<file path="src/rtl/width_upconv_pack_pkg.sv">
// Shared sizing constants and helpers for the narrow-to-wide word packer.
// Default widths match the merge-tree word (MERGW) and the DRAM word (DRAMW).
package width_upconv_pack_pkg;

  localparam int unsigned MERGW = 128;
  localparam int unsigned DRAMW = 512;

  function automatic int unsigned ratio_of(input int unsigned in_w, input int unsigned out_w);
    return out_w / in_w;
  endfunction

  // Lane index width; never narrower than one bit.
  function automatic int unsigned lane_cw(input int unsigned ratio);
    return (ratio <= 2) ? 1 : $clog2(ratio);
  endfunction

  // Lane count width: must hold the value RATIO itself.
  function automatic int unsigned lanes_w(input int unsigned ratio);
    return $clog2(ratio) + 1;
  endfunction

  localparam int unsigned RATIO   = DRAMW / MERGW;
  localparam int unsigned LANE_CW = $clog2(RATIO);
  localparam int unsigned LANES_W = $clog2(RATIO) + 1;

endpackage

</file>
<file path="src/rtl/width_upconv_pack_out_stage.sv">
// Output holding register for the packer: valid/ready handshake, word/last/lane
// tags and the running count of words taken by the consumer.
module width_upconv_pack_out_stage #(
  parameter int unsigned OUT_W   = 512,
  parameter int unsigned LANES_W = 3,
  parameter int unsigned CNT_W   = 32
) (
  input  logic               CLK,
  input  logic               RST_N,
  input  logic               ld_i,
  input  logic [OUT_W-1:0]   ld_dot_i,
  input  logic               ld_last_i,
  input  logic [LANES_W-1:0] ld_lanes_i,
  input  logic               dot_rdy_i,
  output logic               dot_en_o,
  output logic [OUT_W-1:0]   dot_o,
  output logic               dot_last_o,
  output logic [LANES_W-1:0] dot_lanes_o,
  output logic [CNT_W-1:0]   wcnt_o,
  output logic               hold_o
);

  logic               dot_en_q, dot_en_d;
  logic [OUT_W-1:0]   dot_q, dot_d;
  logic               dot_last_q, dot_last_d;
  logic [LANES_W-1:0] dot_lanes_q, dot_lanes_d;
  logic [CNT_W-1:0]   wcnt_q, wcnt_d;
  logic               xfer;

  assign xfer = dot_en_q && dot_rdy_i;

  // A load is only ever requested when the register is empty or draining this cycle.
  always_comb begin
    dot_en_d    = dot_en_q;
    dot_d       = dot_q;
    dot_last_d  = dot_last_q;
    dot_lanes_d = dot_lanes_q;
    wcnt_d      = wcnt_q;
    if (ld_i) begin
      dot_en_d    = 1'b1;
      dot_d       = ld_dot_i;
      dot_last_d  = ld_last_i;
      dot_lanes_d = ld_lanes_i;
    end else if (xfer) begin
      dot_en_d = 1'b0;
    end
    if (xfer) begin
      wcnt_d = wcnt_q + CNT_W'(1);
    end
  end

  always_ff @(posedge CLK or negedge RST_N) begin
    if (!RST_N) begin
      dot_en_q    <= 1'b0;
      dot_q       <= '0;
      dot_last_q  <= 1'b0;
      dot_lanes_q <= '0;
      wcnt_q      <= '0;
    end else begin
      dot_en_q    <= dot_en_d;
      dot_q       <= dot_d;
      dot_last_q  <= dot_last_d;
      dot_lanes_q <= dot_lanes_d;
      wcnt_q      <= wcnt_d;
    end
  end

  assign dot_en_o    = dot_en_q;
  assign dot_o       = dot_q;
  assign dot_last_o  = dot_last_q;
  assign dot_lanes_o = dot_lanes_q;
  assign wcnt_o      = wcnt_q;
  assign hold_o      = dot_en_q && !dot_rdy_i;

endmodule

</file>
<file path="src/rtl/width_upconv_pack.sv">
// Packs OUT_W/IN_W narrow host words into one wide DRAM word, with backpressure
// on both sides and padded end-of-transfer flush of a short final word.
module width_upconv_pack
  import width_upconv_pack_pkg::*;
#(
  parameter int unsigned IN_W      = MERGW,
  parameter int unsigned OUT_W     = DRAMW,
  parameter bit          LSB_FIRST = 1'b1,
  parameter bit          PAD_BIT   = 1'b1,
  parameter int unsigned CNT_W     = 32
) (
  input  logic                                  CLK,
  input  logic                                  RST_N,
  input  logic                                  din_en,
  output logic                                  din_rdy,
  input  logic [IN_W-1:0]                       din,
  input  logic                                  din_last,
  output logic                                  dot_en,
  input  logic                                  dot_rdy,
  output logic [OUT_W-1:0]                      dot,
  output logic                                  dot_last,
  output logic [lanes_w(ratio_of(IN_W, OUT_W))-1:0] dot_lanes,
  output logic [CNT_W-1:0]                      wcnt
);

  localparam int unsigned Ratio  = ratio_of(IN_W, OUT_W);
  localparam int unsigned LaneCw = lane_cw(Ratio);
  localparam int unsigned LanesW = lanes_w(Ratio);
  localparam logic [LaneCw-1:0] LastLane = LaneCw'(Ratio - 1);

  logic [Ratio-1:0][IN_W-1:0] acc_q, acc_d;
  logic [LaneCw-1:0]          cnt_q, cnt_d;
  logic                       out_hold;
  logic                       at_last, accept, complete;
  logic [OUT_W-1:0]           word;
  logic [LanesW-1:0]          word_lanes;
  logic [IN_W-1:0]            lane_val;

  assign at_last  = (cnt_q == LastLane);
  // Only a completing accept needs the output register free.
  assign din_rdy  = !(out_hold && (at_last || din_last));
  assign accept   = din_en && din_rdy;
  assign complete = accept && (at_last || din_last);

  always_comb begin
    acc_d      = acc_q;
    cnt_d      = cnt_q;
    word       = '0;
    lane_val   = '0;
    word_lanes = LanesW'(cnt_q) + LanesW'(1);
    if (accept) begin
      acc_d[cnt_q] = din;
      cnt_d        = complete ? '0 : cnt_q + LaneCw'(1);
    end
    // Lanes below cnt come from the accumulator, lane cnt is the incoming word,
    // everything above is padding.
    for (int unsigned i = 0; i < Ratio; i++) begin
      if (LaneCw'(i) < cnt_q) begin
        lane_val = acc_q[i];
      end else if (LaneCw'(i) == cnt_q) begin
        lane_val = din;
      end else begin
        lane_val = {IN_W{PAD_BIT}};
      end
      if (LSB_FIRST) begin
        word[i*IN_W +: IN_W] = lane_val;
      end else begin
        word[(Ratio-1-i)*IN_W +: IN_W] = lane_val;
      end
    end
  end

  always_ff @(posedge CLK or negedge RST_N) begin
    if (!RST_N) begin
      acc_q <= '0;
      cnt_q <= '0;
    end else begin
      acc_q <= acc_d;
      cnt_q <= cnt_d;
    end
  end

  width_upconv_pack_out_stage #(
    .OUT_W  (OUT_W),
    .LANES_W(LanesW),
    .CNT_W  (CNT_W)
  ) u_out_stage (
    .CLK        (CLK),
    .RST_N      (RST_N),
    .ld_i       (complete),
    .ld_dot_i   (word),
    .ld_last_i  (din_last),
    .ld_lanes_i (word_lanes),
    .dot_rdy_i  (dot_rdy),
    .dot_en_o   (dot_en),
    .dot_o      (dot),
    .dot_last_o (dot_last),
    .dot_lanes_o(dot_lanes),
    .wcnt_o     (wcnt),
    .hold_o     (out_hold)
  );

endmodule
</file>
<file path="config.mk">
export PLATFORM = ihp-sg13g2
export DESIGN_NAME = width_upconv_pack
export DESIGN_NICKNAME = d
export VERILOG_FILES = /design/src/rtl/width_upconv_pack_pkg.sv /design/src/rtl/width_upconv_pack_out_stage.sv /design/src/rtl/width_upconv_pack.sv
export SDC_FILE = /design/constraint.sdc
export NUM_CORES = 1
export LEC_CHECK = 0
export ABC_AREA = 1
export ABC_CLOCK_PERIOD_IN_PS = 3500
export BUFFER_PORTS_ARGS = -buffer_cell sg13g2_buf_1
export CORE_ASPECT_RATIO = 1.1
export CORE_MARGIN = 20
export CORE_UTILIZATION = 50
export CTS_CLUSTER_DIAMETER = 120
export CTS_CLUSTER_SIZE = 7
export DETAILED_ROUTE_END_ITERATION = 8
export PLACE_DENSITY = 0.74
export RECOVER_POWER = 25
export SYNTH_ARGS = -nofsm -noshare
export SYNTH_HDL_FRONTEND = slang
export SYNTH_SLANG_ARGS = --single-unit
</file>
<file path="constraint.sdc">
create_clock -name CLK -period 3.5 [get_ports CLK]
set_input_delay 0.525 -clock CLK [delete_from_list [all_inputs] [get_ports CLK]]
set_output_delay 0.525 -clock CLK [all_outputs]
set_load 0.005 [all_outputs]
</file>
==> Flow_metrics.wiki, run 1 <==
{| class="wikitable"
! Metric !! Value
|-
| Status || finished, violations left
|-
| Violated checks || fanout limit
|-
| Detail-routed net length per standard cell || around 33 microns
|-
| Net count of the mapped netlist || 4186
|-
| Class of the tightest hold or removal check || reg2reg
|-
| Count of nets left with antenna violations after detail routing || 0
|-
| Fraction of layout instances using a drive strength above 1 || 4.09%
|-
| Total Power Consumption || roughly 38 mW
|-
| Number of vias per cell || about 6.4
|-
| Overall via count from detail_route || 33.4k
|-
| Number of buffers inserted by hold repair at cts || 0
|-
| Library cell with the largest summed area after synthesis || dfrbpq_1
|-
| Skew-Pair Late Insertion Delay || 0.41 ns
|-
| Buffer type at the clock tree root || buf_16
|-
| Worst setup SP type || register
|-
| Number of antenna violations at the first check in global routing || 1
|-
| P&R area growth vs syn || 22.1%
|-
| Full die area || 175000 sq um
|-
| Total number of placement rows || roughly 100
|-
| Largest net degree at the start of global routing || 17
|-
| WP data required || about 3.8 ns
|-
| Worst-path fanout max || 5
|-
| Core Box Area || 142000 sq um
|-
| Type of the worst setup path || reg2reg
|-
| Metal4 Use GR || less than 1%
|-
| Largest buffer count on any clock path || 4
|-
| TAP cells || 0
|-
| Number of DRC markers after the initial detailed-route iteration || about 2.0k
|-
| Clock-pin slew reported for the worst setup and hold paths after clock tree synthesis || around 0.02 ns
|-
| CTS tree || built
|-
| Worst max-slew margin expressed relative to the limit || slightly below 70%
|-
| Total setup buffers inserted after CTS || 0
|-
| Hold Fails Final Rpt || 0
|-
| Peak supply drop || between 8 and 9 mV
|-
| Number of max-fanout violations in the final report || 1
|-
| Layer with the highest usage after global routing || Metal2
|-
| Cell count after placement || 5039
|-
| Slew of the pin with the lowest slew margin || just under 0.8 ns
|-
| Overall die width || between 400 and 500 microns
|-
| Total grt overflow || 0
|-
| Post-synthesis instance area || between 70000 and 80000 sq um
|-
| Metal2 track demand over resource || between 30% and 40%
|-
| Number of diodes || 0
|-
| Critical path endpoint category || register
|-
| Worst-case clock skew || 0.0178 ns
|-
| Total number of clock tree sinks || 935
|-
| Count of placed standard cells in the final layout, fillers left out || ~5.2k
|-
| Total negative slack for setup checks || 0 ns
|-
| CTS H-Tree Depth || 5
|-
| Resize count post-CTS || 0
|-
| Post-synthesis register bit count || 935
|-
| Arrival @ worst endpoint || a little over 3 ns
|-
| Starting utilization of the core area || 50.4%
|-
| Time the final worst path needs with I/O delays and setup || roughly 2.8 ns
|-
| Port Buffers || about 680
|-
| Portion of synthesized cell area occupied by the leading cell type || 64.2%
|-
| Die height || between 400 and 500 microns
|-
| Final core utilization || between 60% and 70%
|-
| Per-instance average area after synthesis || around 18 sq um
|-
| Number of nets in the final layout || approximately 5.4k
|-
| Post-placement setup slack || approximately 0.70 ns
|-
| Routed Wire Length || roughly 170 mm
|-
| Max-slew violation count || 0
|-
| Final weighted congestion in routability-driven placement || 0.602
|-
| Wire length of the first global-routing pass || ~250 mm
|-
| Number of iterations in the first detailed-routing pass || 5
|-
| Number of standard cells after synthesis || between 4k and 5k
|-
| Total number of yosys warnings || 1
|-
| Remaining design rule violation count || 0
|-
| Final setup vio count || 0
|-
| Pwr Density || ~430 nW/um^2
|-
| Number of maximum-capacitance constraint violations || 0
|-
| Via count of the first global-routing pass || around 33k
|-
| Unrepaired setup endpoints after global routing || no
|-
| Synth top area cells || dfrbpq_1 (64%), o21ai_1 (9.4%), nand2_1 (7.7%)
|-
| Metal3 demand-to-capacity share in global routing || between 15 and 20%
|-
| Global router's overall resource usage || between 10 and 15%
|-
| Io pins || slightly below 700
|-
| Maximum clock frequency || between 300 and 400 MHz
|-
| Setup WS post-layout || approximately 0.74 ns
|-
| Leak pwr || between 4000 and 5000 nW
|-
| Hpwl dp || 133 mm
|-
| Part of the Yosys area used for sequential elements || about 64%
|-
| Share of the cycle needed by the critical path after routing || between 70% and 80%
|-
| Number of distinct library cell variants in the gate-level netlist after synthesis || 23
|-
| Number of buffers added by the clock tree synthesis step || approximately 180
|}
==> synthesized netlist by cell type (all sizes together) <==
cell / n
a21o: 82
a21oi: 262
xnor2: 14
nor2: 225
nor2b: 135
nand4: 6
dfrbpq: 935
and3: 1
buf: 299
xor2: 10
nand3: 7
nor3: 8
o21ai: 740
nor4: 1
inv: 358
nand2: 761
nand3b: 1
a22oi: 208
==> critical path, stage by stage, from the launching register on <==
cell      delay, ns
dfrbpq_1       0.25
nand2_1        0.12
nor2_1         0.18
nand2_1        0.20
nor3_1         0.26
nand4_1        0.31
nor3_2         0.17
nand4_1        0.24
nor3_2         0.22
nand4_1        0.34
nor3_2         0.19
nand3_1        0.11
nand2_1        0.05
==> per-layer routing <==
metal   routed length [microns]  vias to the layer above
Metal5                       23                        -
Metal4                     6870                        4
Metal3                    75400                      932
Metal2                    88400                    15900
Metal1                        -                    16500
==> worst paths after layout <==
check | endpoint | start | cells after the start | slack [ns]
setup / recovery | u_out_stage.wcnt_o[30] | u_out_stage.dot_en_o | 12 | 0.74
hold / removal | u_out_stage.dot_o[210] | u_out_stage.dot_o[210] | 2 | 0.28
hold reg to reg | u_out_stage.dot_o[210] | u_out_stage.dot_o[210] | 2 | 0.28
setup reg to reg | u_out_stage.wcnt_o[30] | u_out_stage.dot_en_o | 12 | 0.74
min in group asynchronous | acc_q[55] | RST_N | 1 | 0.51
max in group asynchronous | u_out_stage.wcnt_o[16] | RST_N | 6 | 1.59
==> final cells by class <==
class / instances / area (sq um)
Timing Repair Buffer: 1285 / 9410
Multi-Input combinational cell: 2461 / 21400
Inverter: 358 / 1950
Clock buffer: 190 / 8600
Sequential cell: 935 / 45800
Fill cell: 6787 / 54400
==> registers in the layout (all words and copies together) (netlist names) <==
signal	cells
cnt_q	2
u_out_stage.dot_en_o	1
u_out_stage.dot_last_o	1
acc_q	384
u_out_stage.dot_o	512
u_out_stage.dot_lanes_o	3
u_out_stage.wcnt_o	32
==> logic make-up after synthesis <==
kind of cell | count (synthesis) | synth area share, %
AO/OA/AOI/OAI | 1292 | 17.4
AND/OR/NAND/NOR | 1145 | 12.1
flip-flops | 935 | 64.2
buffers and inverters | 657 | 5.80
XOR/XNOR | 24 | 0.488
==> per-stage QoR <==
stage / hold slack, ns / area (sq um)
final: 0.283 / 87100
after global routing: 0.276 / 87100
after CTS: 0.257 / 87300
after detailed placement: 0.279 / 78700
after global placement: 0.272 / 78700
after floorplan: 0.266 / 71300
==> layout by cell type (no fill, tap or decap) <==
master / instances
nor4_1: 1
buf_16: 189
nor3_1: 5
nor3_2: 3
nand2_1: 761
nor2_1: 224
buf_1: 1265
o21ai_1: 740
nand3b_1: 1
a22oi_1: 208
nand3_1: 7
dfrbpq_1: 935
xnor2_1: 14
buf_4: 8
a21oi_1: 262
buf_8: 1
nor2_2: 1
a21o_1: 82
xor2_1: 10
and3_1: 1
nor2b_1: 135
nand4_1: 6
inv_1: 358
buf_2: 12
==> where the power goes <==
group / switching [mW] / internal, mW
Clock: 3.46 / 7.87
Sequential: 1.33 / 19.2
Combinational: 3.48 / 2.25
(Power assumes the default switching activity.)
==> run 2: changes to the inputs <==
Settings changed: ABC_CLOCK_PERIOD_IN_PS 3500 to 2230, PLACE_DENSITY 0.74 to 0.77.
Clock period 3.5 ns to 2.23 ns, I/O delays scaled along.
==> Flow_metrics.wiki, run 2 (synthesis gave the netlist of run 1 again) <==
{| class="wikitable"
! Metric !! Value
|-
| Status || finished, violations left
|-
| Violated checks || fanout limit
|-
| Pwr Density || 676 nW/um^2 (+57%)
|-
| P&R area growth vs syn || 23.2%
|-
| Wire length on Metal3 || 75.0 mm (-0.46%)
|-
| Number of vias per cell || 6.44 (+0.85%)
|-
| Total negative slack for setup checks || 0 ns (unchanged)
|-
| Setup WS post-layout || 0.126 ns (-0.614 ns)
|-
| Number of nets in the final layout || 5426 (+1.3%)
|-
| Class of the tightest hold or removal check || in2reg
|-
| Peak supply drop || 12.5 mV (+49%)
|-
| Maximum clock frequency || 475 MHz (+31%)
|-
| Total number of clock tree sinks || 935 (unchanged)
|-
| Hpwl dp || 135 mm (+1.4%)
|-
| Critical path endpoint category || register
|-
| Worst-case clock skew || 0.0127 ns (-0.00510 ns)
|-
| Io pins || 683 (unchanged)
|-
| WL Metal4 || 9.36 mm (+36%)
|-
| Global router's overall resource usage || 12.6% (+0.30 points)
|-
| Wire length of the first global-routing pass || 257 mm (+2.2%)
|-
| Full die area || 175000 sq um (unchanged)
|-
| Max reg flops || 512 (unchanged)
|-
| Internal Dissipation || 46.1 mW (+57%)
|-
| Worst max-slew margin expressed relative to the limit || 86.9% (+18 points)
|-
| Time the final worst path needs with I/O delays and setup || 2.10 ns (-0.656 ns)
|-
| Buffer type at the clock tree root || buf_16
|-
| Number of iterations in the first detailed-routing pass || 5 (unchanged)
|-
| Number of maximum-capacitance constraint violations || 0 (unchanged)
|-
| Switching share of power || 22.3% (+0.29 points)
|-
| Share of the cycle needed by the critical path after routing || 94.3% (+15 points)
|-
| Number of diodes || 0 (unchanged)
|-
| Die height || 436 microns (unchanged)
|-
| Flop pwr share || 54.3% (-0.3 points)
|-
| Clock-pin slew reported for the worst setup and hold paths after clock tree synthesis || 0.02 ns (about the same)
|-
| Remaining design rule violation count || 0 (unchanged)
|-
| Max-slew violation count || 0 (unchanged)
|-
| Arrival @ worst endpoint || 2.38 ns (-0.66 ns)
|-
| CTS H-Tree Depth || 5 (unchanged)
|-
| Routed Wire Length || 175 mm (+2.7%)
|-
| Worst setup SP type || register
|-
| Worst-path fanout max || 5 (unchanged)
|-
| Highest-delay cell along the critical path || nand4_1
|-
| Type of the worst setup path || reg2reg
|-
| Number of buffers inserted by hold repair at cts || 0 (unchanged)
|-
| Hold Fails Final Rpt || 0 (unchanged)
|-
| Number of max-fanout violations in the final report || 1 (unchanged)
|-
| WP data required || 2.50 ns (-1.28 ns)
|-
| Skew-Pair Late Insertion Delay || 0.41 ns (about the same)
|-
| Overall via count from detail_route || 34.1k (+2.2%)
|-
| Fraction of layout instances using a drive strength above 1 || 4.76% (+0.66 points)
|-
| Total setup buffers inserted after CTS || 0 (unchanged)
|-
| Final weighted congestion in routability-driven placement || 0.613 (+1.7%)
|-
| Total number of placement rows || 104 (unchanged)
|-
| Clock power frac || 30.1% (about the same)
|-
| Slew of the pin with the lowest slew margin || 0.329 ns (-0.450 ns)
|-
| DRT Metal2 WL || 90.9 mm (+2.8%)
|-
| Number of buffers added by the clock tree synthesis step || 183 (unchanged)
|-
| Cells along the critical path || nand2_1 -> nor2_2 -> nand2_2 -> nor3_1 -> nand4_1 -> nor3_2 -> nand4_1 -> nor3_2 -> nand4_1 -> nor3_2 -> nand3_1 -> nand2_1
|-
| Net load switching power || 13.2 mW (+60%)
|-
| Starting utilization of the core area || 50.4% (unchanged)
|-
| Largest buffer count on any clock path || 4 (unchanged)
|-
| Detail-routed net length per standard cell || 33.1 microns (+1.4%)
|-
| Resize count post-CTS || 0 (unchanged)
|-
| Port Buffers || 682 (unchanged)
|-
| Number of antenna violations at the first check in global routing || 2 (+1)
|-
| Count of nets left with antenna violations after detail routing || 0 (unchanged)
|-
| Overall die width || 400 microns (unchanged)
|-
| Most frequent cells in the layout || buf_1 (1298), dfrbpq_1 (935), nand2_1 (760)
|-
| Max incr delay on CP || 0.25 ns (-0.09 ns)
|-
| Total grt overflow || 0 (unchanged)
|-
| Portion of total power attributed to combinational logic || 15.6% (+0.4 points)
|-
| Leak pwr || 4040 nW (-0.73%)
|-
| TAP cells || 0 (unchanged)
|-
| Unrepaired setup endpoints after global routing || no
|-
| Core Box Area || 142000 sq um (unchanged)
|-
| Final setup vio count || 0 (unchanged)
|-
| Post-placement setup slack || 0.0947 ns (-0.602 ns)
|-
| Largest net degree at the start of global routing || 17 (unchanged)
|-
| Most common cell after layout, fill and taps aside || buf_1
|-
| CTS tree || built
|-
| Number of DRC markers after the initial detailed-route iteration || 2333 (+15%)
|-
| Via count of the first global-routing pass || 33.4k (+0.75%)
|}
[run 2: changes by cell type in the layout (fill, tap and decap cells not counted), sizes merged]
cell	before	now
buf	1475	1544
[run 2: final timing paths]
path | startpoint | to | slack [ns] | cells after the start
min in group asynchronous | RST_N | u_out_stage.dot_o[52] | 0.52 | 2
max reg2reg | u_out_stage.dot_en_o | u_out_stage.wcnt_o[30] | 0.13 | 12
min reg2reg | u_out_stage.dot_o[139] | u_out_stage.dot_o[139] | 0.28 | 2
max in group asynchronous | RST_N | u_out_stage.wcnt_o[12] | 0.79 | 5
min | din[17] | u_out_stage.dot_o[17] | 0.15 | 3
max | u_out_stage.dot_en_o | u_out_stage.wcnt_o[30] | 0.13 | 12
[run 2: power by group through the flow]
| stage | combinational, mW | clock [mW] | sequential (mW) |
|---|---|---|---|
| 2_1_floorplan | 4.90 | 0 | 31.7 |
| 3_3_place_gp | 8.77 | 0 | 32.2 |
| 3_5_place_dp | 9.11 | 0 | 32.3 |
| 4_1_cts | 9.31 | 17.9 | 32.3 |
| 5_1_grt | 10.3 | 18.5 | 32.7 |
| 6_report | 9.27 | 17.8 | 32.3 |
[run 2: cell type report]
cell class	count	area (sq um)
Clock buffer	190	8600
Fill cell	6747	53700
Multi-Input combinational cell	2461	21400
Sequential cell	935	45800
Timing Repair Buffer	1354	10100
Inverter	358	1950
[run 2: per-layer routing]
layer | GRT usage [%] | up-vias | part of all wire, %
Metal1 | - | 16700 | -
Metal2 | 31.9 | 16200 | 52
Metal3 | 19.3 | 1244 | 43
Metal4 | 0.567 | 6 | 5.3
Metal5 | 0 | - | 0.021
[run 2: critical path, delay by kind of cell (launching register included)]
kind          cells  cell delay, ns
flops             1            0.18
simple gates     12            1.80
[run 2: through the flow]
step | instances | area, sq um | hold WS, ns | power (mW) | utilization, %
floorplan | 4053 | 71300 | 0.266 | 36.6 | -
global placement | 5108 | 79500 | 0.275 | 41.0 | 56.2
detailed placement | 5108 | 79500 | 0.279 | 41.4 | 56.2
CTS | 5298 | 88100 | 0.0606 | 59.4 | 62.2
global route | 5298 | 87900 | 0.0753 | 61.5 | 62.1
finish | 5298 | 87900 | 0.155 | 59.4 | 62.1
==> run 3: changes to the inputs <==
Settings changed: PLACE_DENSITY 0.77 to 0.76, SYNTH_HIERARCHICAL set to 1.
==> Flow_metrics.wiki, run 3 <==
{| class="wikitable"
! Metric !! Value
|-
| Final setup vio count || 0 (unchanged)
|-
| Total number of clock tree sinks || 935 (unchanged)
|-
| Top cell types by occurrence after synthesis || dfrbpq_1 (935), nand2_1 (908), mux2_1 (516)
|-
| Starting utilization of the core area || 50.5% (+0.059 points)
|-
| Max-slew violation count || 0 (unchanged)
|-
| Share of the cycle needed by the critical path after routing || 91.0% (-3.3 points)
|-
| Part of the Yosys area used for sequential elements || 58.3% (-5.9 points)
|-
| Type of the worst setup path || reg2reg
|-
| Final weighted congestion in routability-driven placement || 0.620 (+1.3%)
|-
| Number of standard cells after synthesis || 4208 (+3.8%)
|-
| Critical path endpoint category || register
|-
| Count of nets left with antenna violations after detail routing || 0 (unchanged)
|-
| Violated checks || fanout limit
|-
| Port Buffers || 682 (unchanged)
|-
| Core Box Area || 156000 sq um (+10%)
|-
| Wire length of the first global-routing pass || 273 mm (+6.0%)
|-
| Worst-path fanout max || 6 (+1)
|-
| Hold WS || 0.150 ns (-0.00488 ns)
|-
| Overall via count from detail_route || 34.5k (+1.2%)
|-
| Final std cell area, no fill || 93100 sq um (+6.0%)
|-
| WP data required || 2.52 ns (+0.02 ns)
|-
| Die height || 456 microns (+4.5%)
|-
| Arrival @ worst endpoint || 2.32 ns (-0.06 ns)
|-
| Per-instance average area after synthesis || 18.7 sq um (+6.1%)
|-
| Setup WS post-layout || 0.201 ns (+0.0743 ns)
|-
| Total number of placement rows || 109 (+4.8%)
|-
| Number of DRC markers after the initial detailed-route iteration || 2188 (-6.2%)
|-
| Portion of synthesized cell area occupied by the leading cell type || 58.3% (-5.9 points)
|-
| Worst max-slew margin expressed relative to the limit || 83.2% (-3.7 points)
|-
| Number of max-fanout violations in the final report || 1 (unchanged)
|-
| Worst-case clock skew || 0.0177 ns (+0.00493 ns)
|-
| Prevailing post-synth register cell || dfrbpq_1
|-
| Most frequently used cell type in the post-synthesis netlist || dfrbpq_1
|-
| Leak pwr || 4620 nW (+14%)
|-
| XOR/XNOR share of the synthesized area || 0.407% (-0.082 points)
|-
| Area of the multi-input gates || 26000 sq um (+21%)
|-
| Time the final worst path needs with I/O delays and setup || 2.03 ns (-0.0743 ns)
|-
| Post-synthesis instance area || 78600 sq um (+10%)
|-
| Via count of the first global-routing pass || 35.0k (+4.8%)
|-
| Number of fill cells in the layout || 7481 (+11%)
|-
| P&R area growth vs syn || 18.5%
|-
| Largest family of logic cells by synthesized area || simple AND/OR/NAND/NOR gates
|-
| Routed Wire Length || 185 mm (+5.5%)
|-
| Maximum clock frequency || 493 MHz (+3.7%)
|-
| Total grt overflow || 0 (unchanged)
|-
| Number of buffers added by the clock tree synthesis step || 183 (unchanged)
|-
| Number of antenna violations at the first check in global routing || 0 (-2)
|-
| Pwr Density || 676 nW/um^2 (about the same)
|-
| Synth top area cells || dfrbpq_1 (58%), mux2_1 (12%), nand2_1 (8.4%)
|-
| Share of synthesized area spent on multiplexers || 11.9% (+12 points)
|-
| Most frequent cells in the layout || buf_1 (1353), dfrbpq_1 (935), nand2_1 (908)
|-
| Worst setup SP type || register
|-
| Hpwl dp || 144 mm (+7.3%)
|-
| Post-synthesis register bit count || 935 (unchanged)
|-
| Hold Fails Final Rpt || 0 (unchanged)
|-
| Detail-routed net length per standard cell || 34.6 microns (+4.6%)
|-
| Net count of the mapped netlist || 4341 (+3.7%)
|-
| Overall die width || 418 microns (+4.4%)
|-
| Number of nets in the final layout || 5469 (+0.79%)
|-
| Number of distinct library cell variants in the gate-level netlist after synthesis || 27 (+17%)
|-
| Number of maximum-capacitance constraint violations || 0 (unchanged)
|-
| Io pins || 683 (unchanged)
|-
| Largest buffer count on any clock path || 4 (unchanged)
|-
| Post-placement setup slack || -0.112 ns (-0.206 ns)
|-
| Fraction of layout instances using a drive strength above 1 || 4.87% (+0.11 points)
|-
| Total number of yosys warnings || 4 (+3)
|-
| Library cell with the largest summed area after synthesis || dfrbpq_1
|-
| Class of the tightest hold or removal check || in2reg
|-
| Number of diodes || 0 (unchanged)
|-
| Sequential standard cell area || 45800 sq um (unchanged)
|-
| Status || finished, violations left
|-
| Max reg flops || 512 (unchanged)
|-
| Unrepaired setup endpoints after global routing || no
|-
| Placement-stage cell area || 84600 sq um (+6.4%)
|-
| Total Power Consumption || 62.9 mW (+5.9%)
|-
| Most common cell after layout, fill and taps aside || buf_1
|-
| Buffer type at the clock tree root || buf_16
|-
| Largest net degree at the start of global routing || 17 (unchanged)
|-
| Number of iterations in the first detailed-routing pass || 5 (unchanged)
|-
| Number of vias per cell || 6.47 (+0.42%)
|-
| Clock-pin slew reported for the worst setup and hold paths after clock tree synthesis || 0.02 ns (about the same)
|-
| Skew-Pair Late Insertion Delay || 0.41 ns (about the same)
|-
| Total negative slack for setup checks || 0 ns (unchanged)
|-
| Slew of the pin with the lowest slew margin || 0.422 ns (+0.0929 ns)
|-
| Compound-cell area share of the yosys netlist || 5.13% (-12 points)
|-
| Remaining design rule violation count || 0 (unchanged)
|-
| Basic-gate share of the synthesized area counting and, or, nand and nor cells || 15.6% (+3.5 points)
|-
| Peak supply drop || 30.6 mV (+140%)
|-
| CTS H-Tree Depth || 5 (unchanged)
|-
| TAP cells || 0 (unchanged)
|-
| Full die area || 190000 sq um (+9.1%)
|-
| Global router's overall resource usage || 12.2% (-0.38 points)
|-
| CTS tree || built
|}
==> run 3: changes by cell type in the layout (fill, tap and decap cells not counted), moves of 55 or more <==
cell / previous run / this run
a21o_1: 82 / 0
a21oi_1: 262 / 137
buf_1: 1298 / 1353
mux2_1: 0 / 516
nand2_1: 760 / 908
nand4_1: 6 / 393
nor2_1: 223 / 138
nor2b_1: 135 / 9
o21ai_1: 740 / 1
==> run 3: worst paths after layout <==
path                            slack (ns)            startpoint                      to  cells past startpoint
worst max register to register        0.20  u_out_stage/dot_en_o  u_out_stage/wcnt_o[29]                     11
min in group asynchronous             0.63                 RST_N               acc_q[83]                      3
worst max-delay path                  0.20  u_out_stage/dot_en_o  u_out_stage/wcnt_o[29]                     11
worst min-delay path                  0.15                din[8]              acc_q[136]                      3
worst min register to register        0.28            acc_q[308]              acc_q[308]                      2
max in group asynchronous             0.68                 RST_N   u_out_stage/dot_o[17]                      6
==> run 3: worst max-delay path, cell delays in order, from the launching register on <==
cell      delay, ns
dfrbpq_1       0.21
nand2_2        0.09
nor2_2         0.12
nand4_1        0.16
nor3_2         0.11
nand4_1        0.16
nor3_2         0.19
nand4_1        0.31
nor3_2         0.30
nand3_1        0.16
nand2_1        0.06
nand2_1        0.05
==> run 3: report_power, final <==
part / switching, mW / internal [mW]
clock: 5.51 / 12.3
sequential: 2.57 / 31.2
combinational: 6.23 / 5.06
==> run 3: layout make-up <==
type | instances | share of cell area [%]
Sequential cell | 935 | 49.2
Inverter | 400 | 2.35
Timing Repair Buffer | 1408 | 11.3
Multi-Input combinational cell | 2408 | 27.9
Clock buffer | 190 | 9.23
==> run 3: per-layer routing <==
layer | global-route usage [%] | wire length, microns | vias up | share of wire [%]
Metal5 | 0 | 51 | - | 0.028
Metal4 | 0.289 | 7310 | 13 | 4.0
Metal3 | 20.4 | 86200 | 1047 | 47
Metal2 | 29.0 | 91300 | 16300 | 49
Metal1 | - | - | 17100 | -
==> run 3: per-stage QoR <==
step / cells / utilization (%)
floorplan: 4208 / -
global placement: 5150 / 54.4
detailed placement: 5150 / 54.4
CTS: 5340 / 59.9
global route: 5341 / 59.8
finish: 5341 / 59.8
==> run 3: timing repair <==
item / in CTS / in global routing
resized for setup: 0 / 0
setup buffers: 0 / 1
setup endpoints to repair: 0 / 49
hold buffers: 0 / 0
==> run 3: cells by family after synthesis <==
| family | count (synthesis) |
|---|---|
| muxes | 516 |
| DFF | 935 |
| AOI/OAI and AO/OA | 394 |
| and+or+nand+nor | 1476 |
| buffers and inverters | 865 |
| xor gates and xnor gates | 22 |
